### config.mk
export PLATFORM = asap7
export DESIGN_NAME = fifo_wr_arbiter_flat
export DESIGN_NICKNAME = d
export VERILOG_FILES = /design/src/rtl/fifo_wr_arbiter_if.sv /design/src/rtl/fifo_wr_arbiter.sv /design/src/flat_wrapper.sv
export SDC_FILE = /design/constraint.sdc
export NUM_CORES = 1
export LEC_CHECK = 0
export BUFFER_PORTS_ARGS = -buffer_cell BUFx2_ASAP7_75t_R
export CAP_MARGIN = 20
export CELL_PAD_IN_SITES_DETAIL_PLACEMENT = 2
export CELL_PAD_IN_SITES_GLOBAL_PLACEMENT = 2
export CORE_MARGIN = 1.2
export CORE_UTILIZATION = 33
export CORNER = TC
export CTS_BUF_LIST = BUFx2_ASAP7_75t_R
export DETAILED_ROUTE_END_ITERATION = 8
export PLACE_DENSITY = 0.93
export SETUP_SLACK_MARGIN = 50.0
export SLEW_MARGIN = 20
export SYNTH_ARGS = -nofsm -noshare
export SYNTH_HDL_FRONTEND = slang
export SYNTH_SLANG_ARGS = --single-unit
### constraint.sdc
# times in ps, capacitances in fF
create_clock -name wclk -period 340 [get_ports wclk]
set_input_delay 17 -clock wclk [delete_from_list [all_inputs] [get_ports wclk]]
set_output_delay 17 -clock wclk [all_outputs]
set_load 0.5 [all_outputs]
### src/rtl/fifo_wr_arbiter_if.sv
// fifo_wr_arbiter_if: requester bundle, FIFO write port and debug outputs of the write arbiter.
// master = requesters/FIFO side, slave = the arbiter.
interface fifo_wr_arbiter_if #(
    parameter int NREQ  = 4,
    parameter int DSIZE = 8
);
    logic [NREQ-1:0]       req_valid;
    logic [NREQ-1:0]       req_last;
    logic [NREQ*DSIZE-1:0] req_data;
    logic [NREQ-1:0]       req_ready;
    logic                  wfull;
    logic                  winc;
    logic [DSIZE-1:0]      wdata;
    logic [NREQ-1:0]       gnt;
    logic                  busy;
    logic [31:0]           wr_count;

    modport master (
        output req_valid, req_last, req_data, wfull,
        input  req_ready, winc, wdata, gnt, busy, wr_count
    );
    modport slave (
        input  req_valid, req_last, req_data, wfull,
        output req_ready, winc, wdata, gnt, busy, wr_count
    );
endinterface

### src/rtl/fifo_wr_arbiter.sv
// fifo_wr_arbiter: round-robin, burst-bounded sharing of the async FIFO write port.
// One cycle of arbitration in IDLE, then up to BURST words from the granted requester.
module fifo_wr_arbiter #(
    parameter int NREQ  = 4,
    parameter int DSIZE = 8,
    parameter int BURST = 4
) (
    input logic              wclk,
    input logic              wrst_n,
    fifo_wr_arbiter_if.slave bus
);
    localparam int IW = $clog2(NREQ);
    localparam logic [0:0] IDLE  = 1'b0;
    localparam logic [0:0] GRANT = 1'b1;

    logic [0:0]      state;
    logic [NREQ-1:0] gnt_q;
    logic [IW-1:0]   last_gnt;
    logic [IW-1:0]   g;
    logic [IW-1:0]   pick;
    logic [7:0]      burst_cnt;
    logic [31:0]     wr_cnt;
    logic [31:0]     cnt_nxt;
    logic            xfer;
    logic            release_gnt;

    // Descending scan: the last hit is the nearest valid requester after last_gnt.
    always_comb begin
        g    = '0;
        pick = '0;
        for (int i = 0; i < NREQ; i++)
            if (gnt_q[i]) g = IW'(i);
        for (int k = NREQ; k >= 1; k--)
            if (bus.req_valid[(int'(last_gnt) + k) % NREQ]) pick = IW'((int'(last_gnt) + k) % NREQ);
    end

    assign xfer        = wrst_n && state == GRANT && bus.req_valid[g] && !bus.wfull;
    assign release_gnt = (xfer && (bus.req_last[g] || burst_cnt == 8'(BURST - 1))) || !bus.req_valid[g];
    assign cnt_nxt     = wr_cnt + 32'(xfer);

    assign bus.req_ready = xfer ? NREQ'(1) << g : '0;
    assign bus.winc      = xfer;
    assign bus.wdata     = |gnt_q ? bus.req_data[g*DSIZE +: DSIZE] : '0;
    assign bus.gnt       = gnt_q;
    assign bus.busy      = state == GRANT;
    assign bus.wr_count  = wr_cnt;

    always_ff @(posedge wclk) begin
        if (!wrst_n) begin
            state     <= IDLE;
            gnt_q     <= '0;
            burst_cnt <= '0;
            wr_cnt    <= '0;
            last_gnt  <= IW'(NREQ - 1);
        end else begin
            wr_cnt <= cnt_nxt;
            if (state == IDLE) begin
                if (|bus.req_valid) begin
                    state     <= GRANT;
                    gnt_q     <= NREQ'(1) << pick;
                    burst_cnt <= '0;
                end
            end else begin
                if (xfer) burst_cnt <= burst_cnt + 8'd1;
                if (release_gnt) begin
                    state    <= IDLE;
                    gnt_q    <= '0;
                    last_gnt <= g;
                end
            end
        end
    end
endmodule

### src/flat_wrapper.sv
// flat-port wrapper written by rule: the top's interface ports become plain ports
module fifo_wr_arbiter_flat 
#(
    parameter int NREQ  = 4,
    parameter int DSIZE = 8,
    parameter int BURST = 4
)
  (wclk, wrst_n, bus_req_valid, bus_req_last, bus_req_data, bus_wfull, bus_req_ready, bus_winc, bus_wdata, bus_gnt, bus_busy, bus_wr_count);
  fifo_wr_arbiter_if #(.NREQ(NREQ), .DSIZE(DSIZE)) bus_i ();
  input logic wclk;
  input logic wrst_n;
  input wire logic [$bits(bus_i.req_valid)-1:0] bus_req_valid;
  input wire logic [$bits(bus_i.req_last)-1:0] bus_req_last;
  input wire logic [$bits(bus_i.req_data)-1:0] bus_req_data;
  input wire logic [$bits(bus_i.wfull)-1:0] bus_wfull;
  output wire logic [$bits(bus_i.req_ready)-1:0] bus_req_ready;
  output wire logic [$bits(bus_i.winc)-1:0] bus_winc;
  output wire logic [$bits(bus_i.wdata)-1:0] bus_wdata;
  output wire logic [$bits(bus_i.gnt)-1:0] bus_gnt;
  output wire logic [$bits(bus_i.busy)-1:0] bus_busy;
  output wire logic [$bits(bus_i.wr_count)-1:0] bus_wr_count;
  assign bus_i.req_valid = bus_req_valid;
  assign bus_i.req_last = bus_req_last;
  assign bus_i.req_data = bus_req_data;
  assign bus_i.wfull = bus_wfull;
  assign bus_req_ready = bus_i.req_ready;
  assign bus_winc = bus_i.winc;
  assign bus_wdata = bus_i.wdata;
  assign bus_gnt = bus_i.gnt;
  assign bus_busy = bus_i.busy;
  assign bus_wr_count = bus_i.wr_count;
  fifo_wr_arbiter #(.NREQ(NREQ), .DSIZE(DSIZE), .BURST(BURST)) u_core (.wclk(wclk), .wrst_n(wrst_n), .bus(bus_i));
endmodule
==> results_dict.tcl, run 1 <==
set metrics [dict create \
    grt_setup_unrepaired "true" \
    floorplan.die_area_um2 191 \
    syn_to_final_growth_pct 30.8 \
    drt_first_pass_iters 3 \
    grt_first_pass_wirelength_um 2020 \
    first_global_vias 4019 \
    syn_avg_cell_area_um2 0.117 \
    mostFrequentLayoutCell "BUFx2_ASAP7_75t_R" \
    rows 41 \
    netlist-cell-type-count 31 \
    detailroute.via_count 4084 \
    library_cell_used_as_clock_root_buffer "BUFx2_ASAP7_75t_R" \
    timing.hold.worst.class "in2reg" \
    fin_tns_setup_ps 0 \
    placedCellCount 541 \
    synthesis.area_um2 43.1 \
    proportion_of_synthesized_chip_area_in_sequential_cells 0.318 \
    place.detailed.hpwl_um 993 \
    required_ps 386 \
    pin_count 93 \
    final_slew_violations 0 \
    initial_core_util 0.344 \
    chipHeight_um 13.8 \
    mostFrequentLayoutCells "BUFx2_ASAP7_75t_R, INVx1_ASAP7_75t_R, DFFHQNx1_ASAP7_75t_R" \
    count_of_mapped_cells_out_of_synthesis 368 \
    gp_congestion 0.519 \
    fmaxAchievable_mhz 3140 \
    clock-skew-final_ps 6.49 \
    timing.final.crit_period_ps 318 \
    drt_iter0_markers 69 \
    peakVddDrop_v 0.00163 \
    cts_sink_cnt 47 \
    final_routed_wirelength_um 1380 \
    antenna_diode_count 0 \
    maximum_number_of_pins_on_one_net_before_global_route_repair 55 \
    drcViolationCount 0 \
    ant_nets 0 \
    ys.warnings.count 1 \
    per_cell_via_count_in_the_routed_design 7.05 \
    timing.final.setup_violations 0 \
    worst-endpoint-arrival_ps 365 \
    power.leakage_uw 0.0584 \
    timing.critical_path.fanout_max 8 \
    grt_overflow_total 0 \
    clock_path_buffers 2 \
    drt-wirelength-per-cell_um 2.39 \
    max_cap_viol_count 0 \
    clkSlewWorstSetupHoldPaths_ps 45 \
    worst_setup_path_end_kind "flop" \
    yosys_register_bits 47 \
    fin_cells 579 \
    numPortBuffers 92 \
    timing_hold_violations_final 0 \
    core-area_um2 126 \
    h-tree-depth 2 \
    setup.worst_path.class "reg2reg" \
    final_net_count 539 \
    dieWidth_um 13.8 \
    cts_tree "done" \
    groute.usage.overall 0.0804 \
    max_slew.worst_pin.slew_ps 74.9 \
    clkLatencyLatePin_ps 58 \
    share_of_post_route_cells_with_drive_strength_above_1 0.507 \
    status "completed" \
    numCtsBuffers 5 \
    mappedNetlistNets 411 \
    power.density_cell_area_mw_per_mm2 6320 \
    max_slew_margin 0.766 \
    final_clock_period_utilization_by_the_worst_path 0.937 \
    critical_path_launch_point_type "flop" \
]
==> worst max-delay path, cell delays in order, from the launching register on <==
cell,delay [ps]
DFFHQNx1_ASAP7_75t_R,61
OR5x1_ASAP7_75t_R,56
OR3x1_ASAP7_75t_R,38
OR3x2_ASAP7_75t_R,48
OR4x1_ASAP7_75t_R,51
XNOR2x2_ASAP7_75t_R,33
AND2x2_ASAP7_75t_R,19
==> metal layers <==
layer / track usage / up-vias / wire length [um] / share of wire
M7: 0 / - / 0 / 0
M6: 0 / 0 / 0 / 0
M5: 0.0292 / 0 / 73 / 0.053
M4: 0.0242 / 80 / 103 / 0.074
M3: 0.179 / 229 / 721 / 0.52
M2: 0.156 / 2217 / 485 / 0.35
M1: - / 1558 / - / -
==> repair_timing <==
action                                  in CTS  in global routing
cloned                                       0                  0
pin swaps                                   20                 28
hold buffers                                 2                  0
setup buffers                               17                 11
resized for setup                           14                  9
endpoints found under the setup margin      45                 47
endpoints found under the hold margin        2                  0
==> synth_stat cells <==
cell type / instances / share of area
NAND2x1_ASAP7_75t_R: 6 / 0.012
OA211x2_ASAP7_75t_R: 7 / 0.019
AND5x1_ASAP7_75t_R: 2 / 0.0054
AND3x1_ASAP7_75t_R: 26 / 0.053
AOI221x1_ASAP7_75t_R: 1 / 0.0047
BUFx6f_ASAP7_75t_R: 1 / 0.0034
AOI21x1_ASAP7_75t_R: 8 / 0.022
INVx1_ASAP7_75t_R: 56 / 0.057
AO211x2_ASAP7_75t_R: 1 / 0.0054
OR3x2_ASAP7_75t_R: 1 / 0.0024
AO21x2_ASAP7_75t_R: 1 / 0.0024
OAI21x1_ASAP7_75t_R: 13 / 0.035
OR2x2_ASAP7_75t_R: 9 / 0.018
OR4x1_ASAP7_75t_R: 18 / 0.043
BUFx3_ASAP7_75t_R: 2 / 0.0041
OR5x1_ASAP7_75t_R: 8 / 0.022
OA21x2_ASAP7_75t_R: 17 / 0.040
AO21x1_ASAP7_75t_R: 22 / 0.045
AO33x2_ASAP7_75t_R: 2 / 0.0068
INVx2_ASAP7_75t_R: 2 / 0.0027
XNOR2x2_ASAP7_75t_R: 12 / 0.045
BUFx2_ASAP7_75t_R: 14 / 0.024
NOR2x1_ASAP7_75t_R: 5 / 0.010
AND2x2_ASAP7_75t_R: 38 / 0.077
OR3x1_ASAP7_75t_R: 27 / 0.055
AO222x2_ASAP7_75t_R: 8 / 0.032
AO221x1_ASAP7_75t_R: 1 / 0.0034
AND4x1_ASAP7_75t_R: 6 / 0.014
AO32x1_ASAP7_75t_R: 6 / 0.016
NOR3x1_ASAP7_75t_R: 1 / 0.0037
DFFHQNx1_ASAP7_75t_R: 47 / 0.32
==> final timing paths <==
kind | start | end | slack, ps | cells past startpoint
worst max-delay path | u_core.bus.wr_count[8]$_SDFF_PN0_ | u_core.bus.wr_count[25]$_SDFF_PN0_ | 22 | 6
worst min-delay path | bus_req_valid[0] | u_core.bus.gnt[2]$_SDFFE_PN0P_ | 10 | 4
worst max register to register | u_core.bus.wr_count[8]$_SDFF_PN0_ | u_core.bus.wr_count[25]$_SDFF_PN0_ | 22 | 6
worst min register to register | u_core.bus.wr_count[31]$_SDFF_PN0_ | u_core.bus.wr_count[31]$_SDFF_PN0_ | 71 | 3
==> sequential cells by signal (all words and copies together) (netlist names) <==
| signal | count |
|---|---|
| u_core.burst_cnt | 8 |
| u_core.last_gnt | 2 |
| u_core.bus.gnt | 4 |
| u_core.bus.busy | 1 |
| u_core.bus.wr_count | 32 |
==> cell families (layout without fill, tap and decap cells) <==
family | after synthesis | after routing | synth area share
xor+xnor | 12 | 12 | 0.0446
compound gates | 87 | 87 | 0.232
flops | 47 | 47 | 0.318
buf+inv | 75 | 204 | 0.0906
simple gates | 147 | 147 | 0.315
==> where the power goes <==
part / switching, uW / internal [uW] / total, uW
registers: 3.89 / 168 / 172
clock network: 53.1 / 21.5 / 74.7
logic: 51.3 / 59.0 / 110
==> cell type report <==
cell class	count	area (um^2)
well taps	82	2.39
clock buffers	7	0.510
fillers	845	69.1
clock inverters	1	0.0583
flip-flops and latches	47	13.7
repair buffers	138	11.1
multi-input cells	246	26.0
inverters	58	2.64
==> metrics by stage <==
step                      power (uW)  utilization  hold slack [ps]  instance area [um^2]  setup slack [ps]
after floorplan                  249            -             39.2                  43.3              17.8
after global placement           275        0.417             49.2                  52.4              28.4
after detailed placement         277        0.417             50.0                  52.4              21.9
after CTS                        350        0.438             5.63                  55.0              26.6
after global routing             366        0.449             5.98                  56.4              13.8
final                            357        0.449             9.67                  56.4              21.6
Note: power is estimated with default switching activity, not from simulation.
==> inputs of run 2 (changes only) <==
Settings changed: CAP_MARGIN 20 to 40, CORE_ASPECT_RATIO set to 1.25.
==> run 2 against run 1 <==
Compared with the run above:
- power rose by 2.8%
- critical endpoint is now bus_wdata[4]
- non-clock buffer count rose by 2
- critical path depth rose by 1
- sequential power barely moved
- largest cell class unchanged
==> results_dict.tcl, run 2 (synthesized netlist as in run 1, its figures left out) <==
set metrics [dict create \
    status "completed" \
    maximum_number_of_pins_on_one_net_before_global_route_repair 45 \
    drt-wirelength-per-cell_um 2.52 \
    final_net_count 541 \
    finalPower_uw 366 \
    gp_congestion 0.529 \
    max_cap_viol_count 0 \
    peakVddDrop_v 0.00250 \
    worst-r2r-cell-count 6 \
    final_routed_wirelength_um 1490 \
    whs_path_depth 4 \
    fmaxAchievable_mhz 3110 \
    worst-endpoint-arrival_ps 305 \
    grt_setup_unrepaired "true" \
    initial_core_util 0.342 \
    final_clock_period_utilization_by_the_worst_path 0.947 \
    timing.critical_path.fanout_max 6 \
    nFillCells 846 \
    share_of_post_route_cells_with_drive_strength_above_1 0.515 \
    numPortBuffers 92 \
    groute.usage.overall 0.0871 \
    max_slew_margin 0.681 \
    fin_tns_setup_ps 0 \
    power.leakage_uw 0.0611 \
    clkLatencyLatePin_ps 58 \
    ant_nets 0 \
    largest_register_ff_count 32 \
    drt_iter0_markers 53 \
    chipHeight_um 15.2 \
    mostFrequentLayoutCells "BUFx2_ASAP7_75t_R, INVx1_ASAP7_75t_R, BUFx3_ASAP7_75t_R" \
    clock-skew-final_ps 5.96 \
    mostFrequentLayoutCell "BUFx2_ASAP7_75t_R" \
    antenna_diode_count 0 \
    dieWidth_um 12.6 \
    timing.final.crit_period_ps 322 \
    setup.worst_path.class "reg2out" \
    first_global_vias 4079 \
    required_ps 323 \
    library_cell_used_as_clock_root_buffer "BUFx2_ASAP7_75t_R" \
    detailroute.via_count 4014 \
    numCtsBuffers 5 \
    grt_first_pass_wirelength_um 2150 \
    place.detailed.hpwl_um 1040 \
    timing_hold_violations_final 0 \
    multi_input_area_um2 26.8 \
    drcViolationCount 0 \
    sequential_cell_area_um2 13.7 \
    critical_path_launch_point_type "flop" \
    drt_first_pass_iters 3 \
    cts_sink_cnt 47 \
    clkSlewWorstSetupHoldPaths_ps 44 \
    h-tree-depth 2 \
    final_slew_violations 0 \
    floorplan.die_area_um2 192 \
    syn_to_final_growth_pct 34.8 \
    max_slew.worst_pin.slew_ps 102 \
    clock_path_buffers 2 \
    cts_tree "done" \
    rows 46 \
    layout.core_utilization 0.461 \
    power.density_cell_area_mw_per_mm2 6300 \
    worst_setup_path_end_kind "output pin" \
    timing.final.setup_violations 0 \
    timing.hold.worst.class "in2reg" \
    pin_count 93 \
    grt_overflow_total 0 \
    core-area_um2 126 \
    per_cell_via_count_in_the_routed_design 6.79 \
    fin_hold_ws_ps 4.04 \
]
[run 2: path summary, 6_finish.rpt]
check                                          start                                 end  slack, ps
setup / recovery      u_core.bus.gnt[1]$_SDFFE_PN0P_                        bus_wdata[4]         18
hold reg to reg   u_core.bus.wr_count[31]$_SDFF_PN0_  u_core.bus.wr_count[31]$_SDFF_PN0_         66
hold / removal                      bus_req_valid[0]      u_core.bus.gnt[2]$_SDFFE_PN0P_          4
setup reg to reg   u_core.bus.wr_count[7]$_SDFF_PN0_  u_core.bus.wr_count[27]$_SDFF_PN0_         26
[run 2: metal layers]
metal	track usage	up-vias	wire [um]	part of all wire
M1	-	1562	-	-
M2	0.145	2216	492	0.33
M3	0.211	198	819	0.55
M4	0.0494	38	150	0.10
M5	0.0104	0	25	0.017
M6	0	0	0	0
M7	0	-	0	0
[run 2: final cells by class]
type,instances,share of cell area
timing repair buffer,140,0.201
tap,92,0.0461
clock inverter,2,0.00201
sequential,47,0.236
inverter,58,0.0461
multi-input combinational,246,0.461
clock buffer,6,0.00752
[run 2: what timing repair did]
action | CTS | global route
endpoints found under the setup margin | 52 | 44
setup buffers | 20 | 10
hold buffers | 1 | 0
gates resized for setup | 28 | 25
pin swaps | 25 | 38
gates cloned | 2 | 1
hold endpoints to repair | 8 | 0
[run 2: per-stage QoR]
| step | setup slack [ps] | cell area [um^2] | std cells |
|---|---|---|---|
| floorplan | 17.8 | 43.3 | 368 |
| global placement | 22.7 | 52.5 | 549 |
| detailed placement | 18.2 | 52.5 | 549 |
| CTS | 27.7 | 56.0 | 580 |
| global route | 9.65 | 58.1 | 591 |
| finish | 18.0 | 58.1 | 591 |
[run 2: worst max-delay path: stages (launching register included)]
cell,delay (ps)
DFFHQNx1_ASAP7_75t_R,72
BUFx3_ASAP7_75t_R,31
BUFx6f_ASAP7_75t_R,22
AND2x4_ASAP7_75t_R,20
AO21x1_ASAP7_75t_R,22
AO222x2_ASAP7_75t_R,41
AND2x2_ASAP7_75t_R,20
BUFx3_ASAP7_75t_R,17
[run 2: power breakdown]
group | internal [uW] | switching (uW)
logic | 65.9 | 55.4
registers | 168 | 4.08
clock network | 19.5 | 53.9
total | 253 | 113
==> inputs of run 3 (changes only) <==
Settings changed: BUFFER_PORTS_ARGS -buffer_cell BUFx2_ASAP7_75t_R to -buffer_cell BUFx3_ASAP7_75t_R, CTS_CLUSTER_DIAMETER set to 8.
==> run 3 against run 2 <==
Compared with the run above:
- first-iteration DRC count is 77% higher
- power is 1.7% higher
- via count is 4.5% higher
- critical path depth stayed put
- global-route usage is 0.64 points higher
- hold slack better by 5.9 ps
- utilization is 1.4 points higher
- flip-flop and latch count stayed put
- cell count is 2.4% higher
- critical endpoint is now u_core.bus.wr_count[5]$_SDFF_PN0_
==> results_dict.tcl, run 3 (synthesized netlist as in run 1, its figures left out) <==
set metrics [dict create \
    status "completed" \
    placedCellCount 550 \
    switching_share 0.314 \
    library_cell_used_as_clock_root_buffer "BUFx2_ASAP7_75t_R" \
    timing.hold.worst.class "in2reg" \
    h-tree-depth 2 \
    grt_first_pass_wirelength_um 2310 \
    pin_count 93 \
    setup.worst_path.class "reg2reg" \
    chipHeight_um 15.2 \
    power.leakage_uw 0.0667 \
    grt_overflow_total 0 \
    antenna_diode_count 0 \
    max_cap_viol_count 0 \
    final_routed_wirelength_um 1560 \
    detailroute.via_count 4196 \
    pwr-share-clk 0.201 \
    gp_congestion 0.536 \
    pwr-share-seq 0.459 \
    drt-wirelength-per-cell_um 2.58 \
    power_frac_comb 0.340 \
    grt_setup_unrepaired "true" \
    required_ps 389 \
    fmaxAchievable_mhz 3120 \
    ant_nets 0 \
    clock-skew-final_ps 7.26 \
    dieWidth_um 12.6 \
    clkSlewWorstSetupHoldPaths_ps 46 \
    rows 46 \
    fin_cells 605 \
    m3RoutedLength_um 881 \
    syn_to_final_growth_pct 39.0 \
    worst_setup_path_end_kind "flop" \
    drt_iter0_markers 94 \
    place.detailed.hpwl_um 1050 \
    final_net_count 555 \
    power_report.internal_total_uw 256 \
    clock_path_buffers 2 \
    critical_path_launch_point_type "flop" \
    fin_tns_setup_ps 0 \
    maximum_number_of_pins_on_one_net_before_global_route_repair 55 \
    largest_register_ff_count 32 \
    drt_first_pass_iters 4 \
    initial_core_util 0.342 \
    worst-endpoint-arrival_ps 370 \
    m4_length_um 167 \
    final_clock_period_utilization_by_the_worst_path 0.943 \
    core-area_um2 126 \
    drcViolationCount 0 \
    timing.final.setup_violations 0 \
    timing.final.crit_period_ps 321 \
    share_of_post_route_cells_with_drive_strength_above_1 0.522 \
    cts_tree "done" \
    m2_length_um 485 \
    floorplan.die_area_um2 192 \
    per_cell_via_count_in_the_routed_design 6.94 \
    cts_sink_cnt 47 \
    clkLatencyLatePin_ps 60 \
    numCtsBuffers 5 \
    mostFrequentLayoutCell "BUFx3_ASAP7_75t_R" \
    max_slew_margin 0.783 \
    final_slew_violations 0 \
    timing.critical_path.fanout_max 6 \
    numPortBuffers 92 \
    groute.usage.overall 0.0935 \
    peakVddDrop_v 0.00197 \
    timing_hold_violations_final 0 \
    power.density_cell_area_mw_per_mm2 6220 \
    mostFrequentLayoutCells "BUFx3_ASAP7_75t_R, INVx1_ASAP7_75t_R, DFFHQNx1_ASAP7_75t_R" \
    power.switching_uw 117 \
    max_slew.worst_pin.slew_ps 69.6 \
    first_global_vias 4319 \
]
-- run 3: path summary, 6_finish.rpt --
check	slack, ps	endpoint	startpoint	cells past startpoint
worst min-delay path	10	u_core.bus.wr_count[31]$_SDFF_PN0_	wrst_n	5
worst max register to register	19	u_core.bus.wr_count[5]$_SDFF_PN0_	u_core.bus.gnt[3]$_SDFFE_PN0P_	7
worst max-delay path	19	u_core.bus.wr_count[5]$_SDFF_PN0_	u_core.bus.gnt[3]$_SDFFE_PN0P_	7
worst min register to register	66	u_core.bus.wr_count[31]$_SDFF_PN0_	u_core.bus.wr_count[31]$_SDFF_PN0_	3
-- run 3: layout make-up --
| class | instances | area (um^2) |
|---|---|---|
| Inverter | 58 | 2.67 |
| Timing Repair Buffer | 153 | 13.9 |
| Multi-Input combinational cell | 246 | 26.4 |
| Clock buffer | 5 | 0.365 |
| Clock inverter | 3 | 0.190 |
| Fill cell | 848 | 66.1 |
| Timing Repair inverter | 1 | 0.102 |
| Tap cell | 92 | 2.68 |
| Sequential cell | 47 | 13.7 |
-- run 3: metrics by stage --
step	power [uW]	area (um^2)	utilization	hold slack, ps	setup slack, ps
after floorplan	249	43.3	-	39.2	17.8
after global placement	281	53.9	0.427	44.7	30.0
after detailed placement	283	53.9	0.427	45.8	22.2
after CTS	366	58.5	0.464	8.19	25.7
after global routing	381	59.9	0.475	9.58	6.56
final	373	59.9	0.475	9.90	19.3
-- run 3: timing repair --
item | 4_1_cts | 5_1_grt
gates cloned | 3 | 3
pin swaps | 38 | 25
endpoints found under the setup margin | 49 | 55
setup buffers | 33 | 5
gates resized for setup | 20 | 24
hold endpoints to repair | 3 | 0
hold buffers | 3 | 0
-- run 3: routing by layer --
layer / vias up / GRT usage / part of all wire
M1: 1590 / - / -
M2: 2330 / 0.151 / 0.31
M3: 237 / 0.229 / 0.56
M4: 39 / 0.0506 / 0.11
M5: 0 / 0.0147 / 0.018
M6: 0 / 0 / 0
M7: - / 0 / 0
-- run 3: critical path: stages (launching register included) --
cell	delay (ps)
DFFHQNx1_ASAP7_75t_R	83
AND3x1_ASAP7_75t_R	39
BUFx3_ASAP7_75t_R	20
AOI221x1_ASAP7_75t_R	26
BUFx3_ASAP7_75t_R	38
OR5x1_ASAP7_75t_R	51
XNOR2x2_ASAP7_75t_R	32
AND2x2_ASAP7_75t_R	19
-- run 3: power by group through the flow --
| stage | clock (uW) | sequential, uW | combinational (uW) |
|---|---|---|---|
| after detailed placement | 0 | 179 | 104 |
| after global placement | 0 | 179 | 102 |
| after global routing | 78.7 | 171 | 131 |
| after CTS | 75.2 | 171 | 120 |
| final | 74.8 | 171 | 127 |
| after floorplan | 0 | 178 | 70.8 |
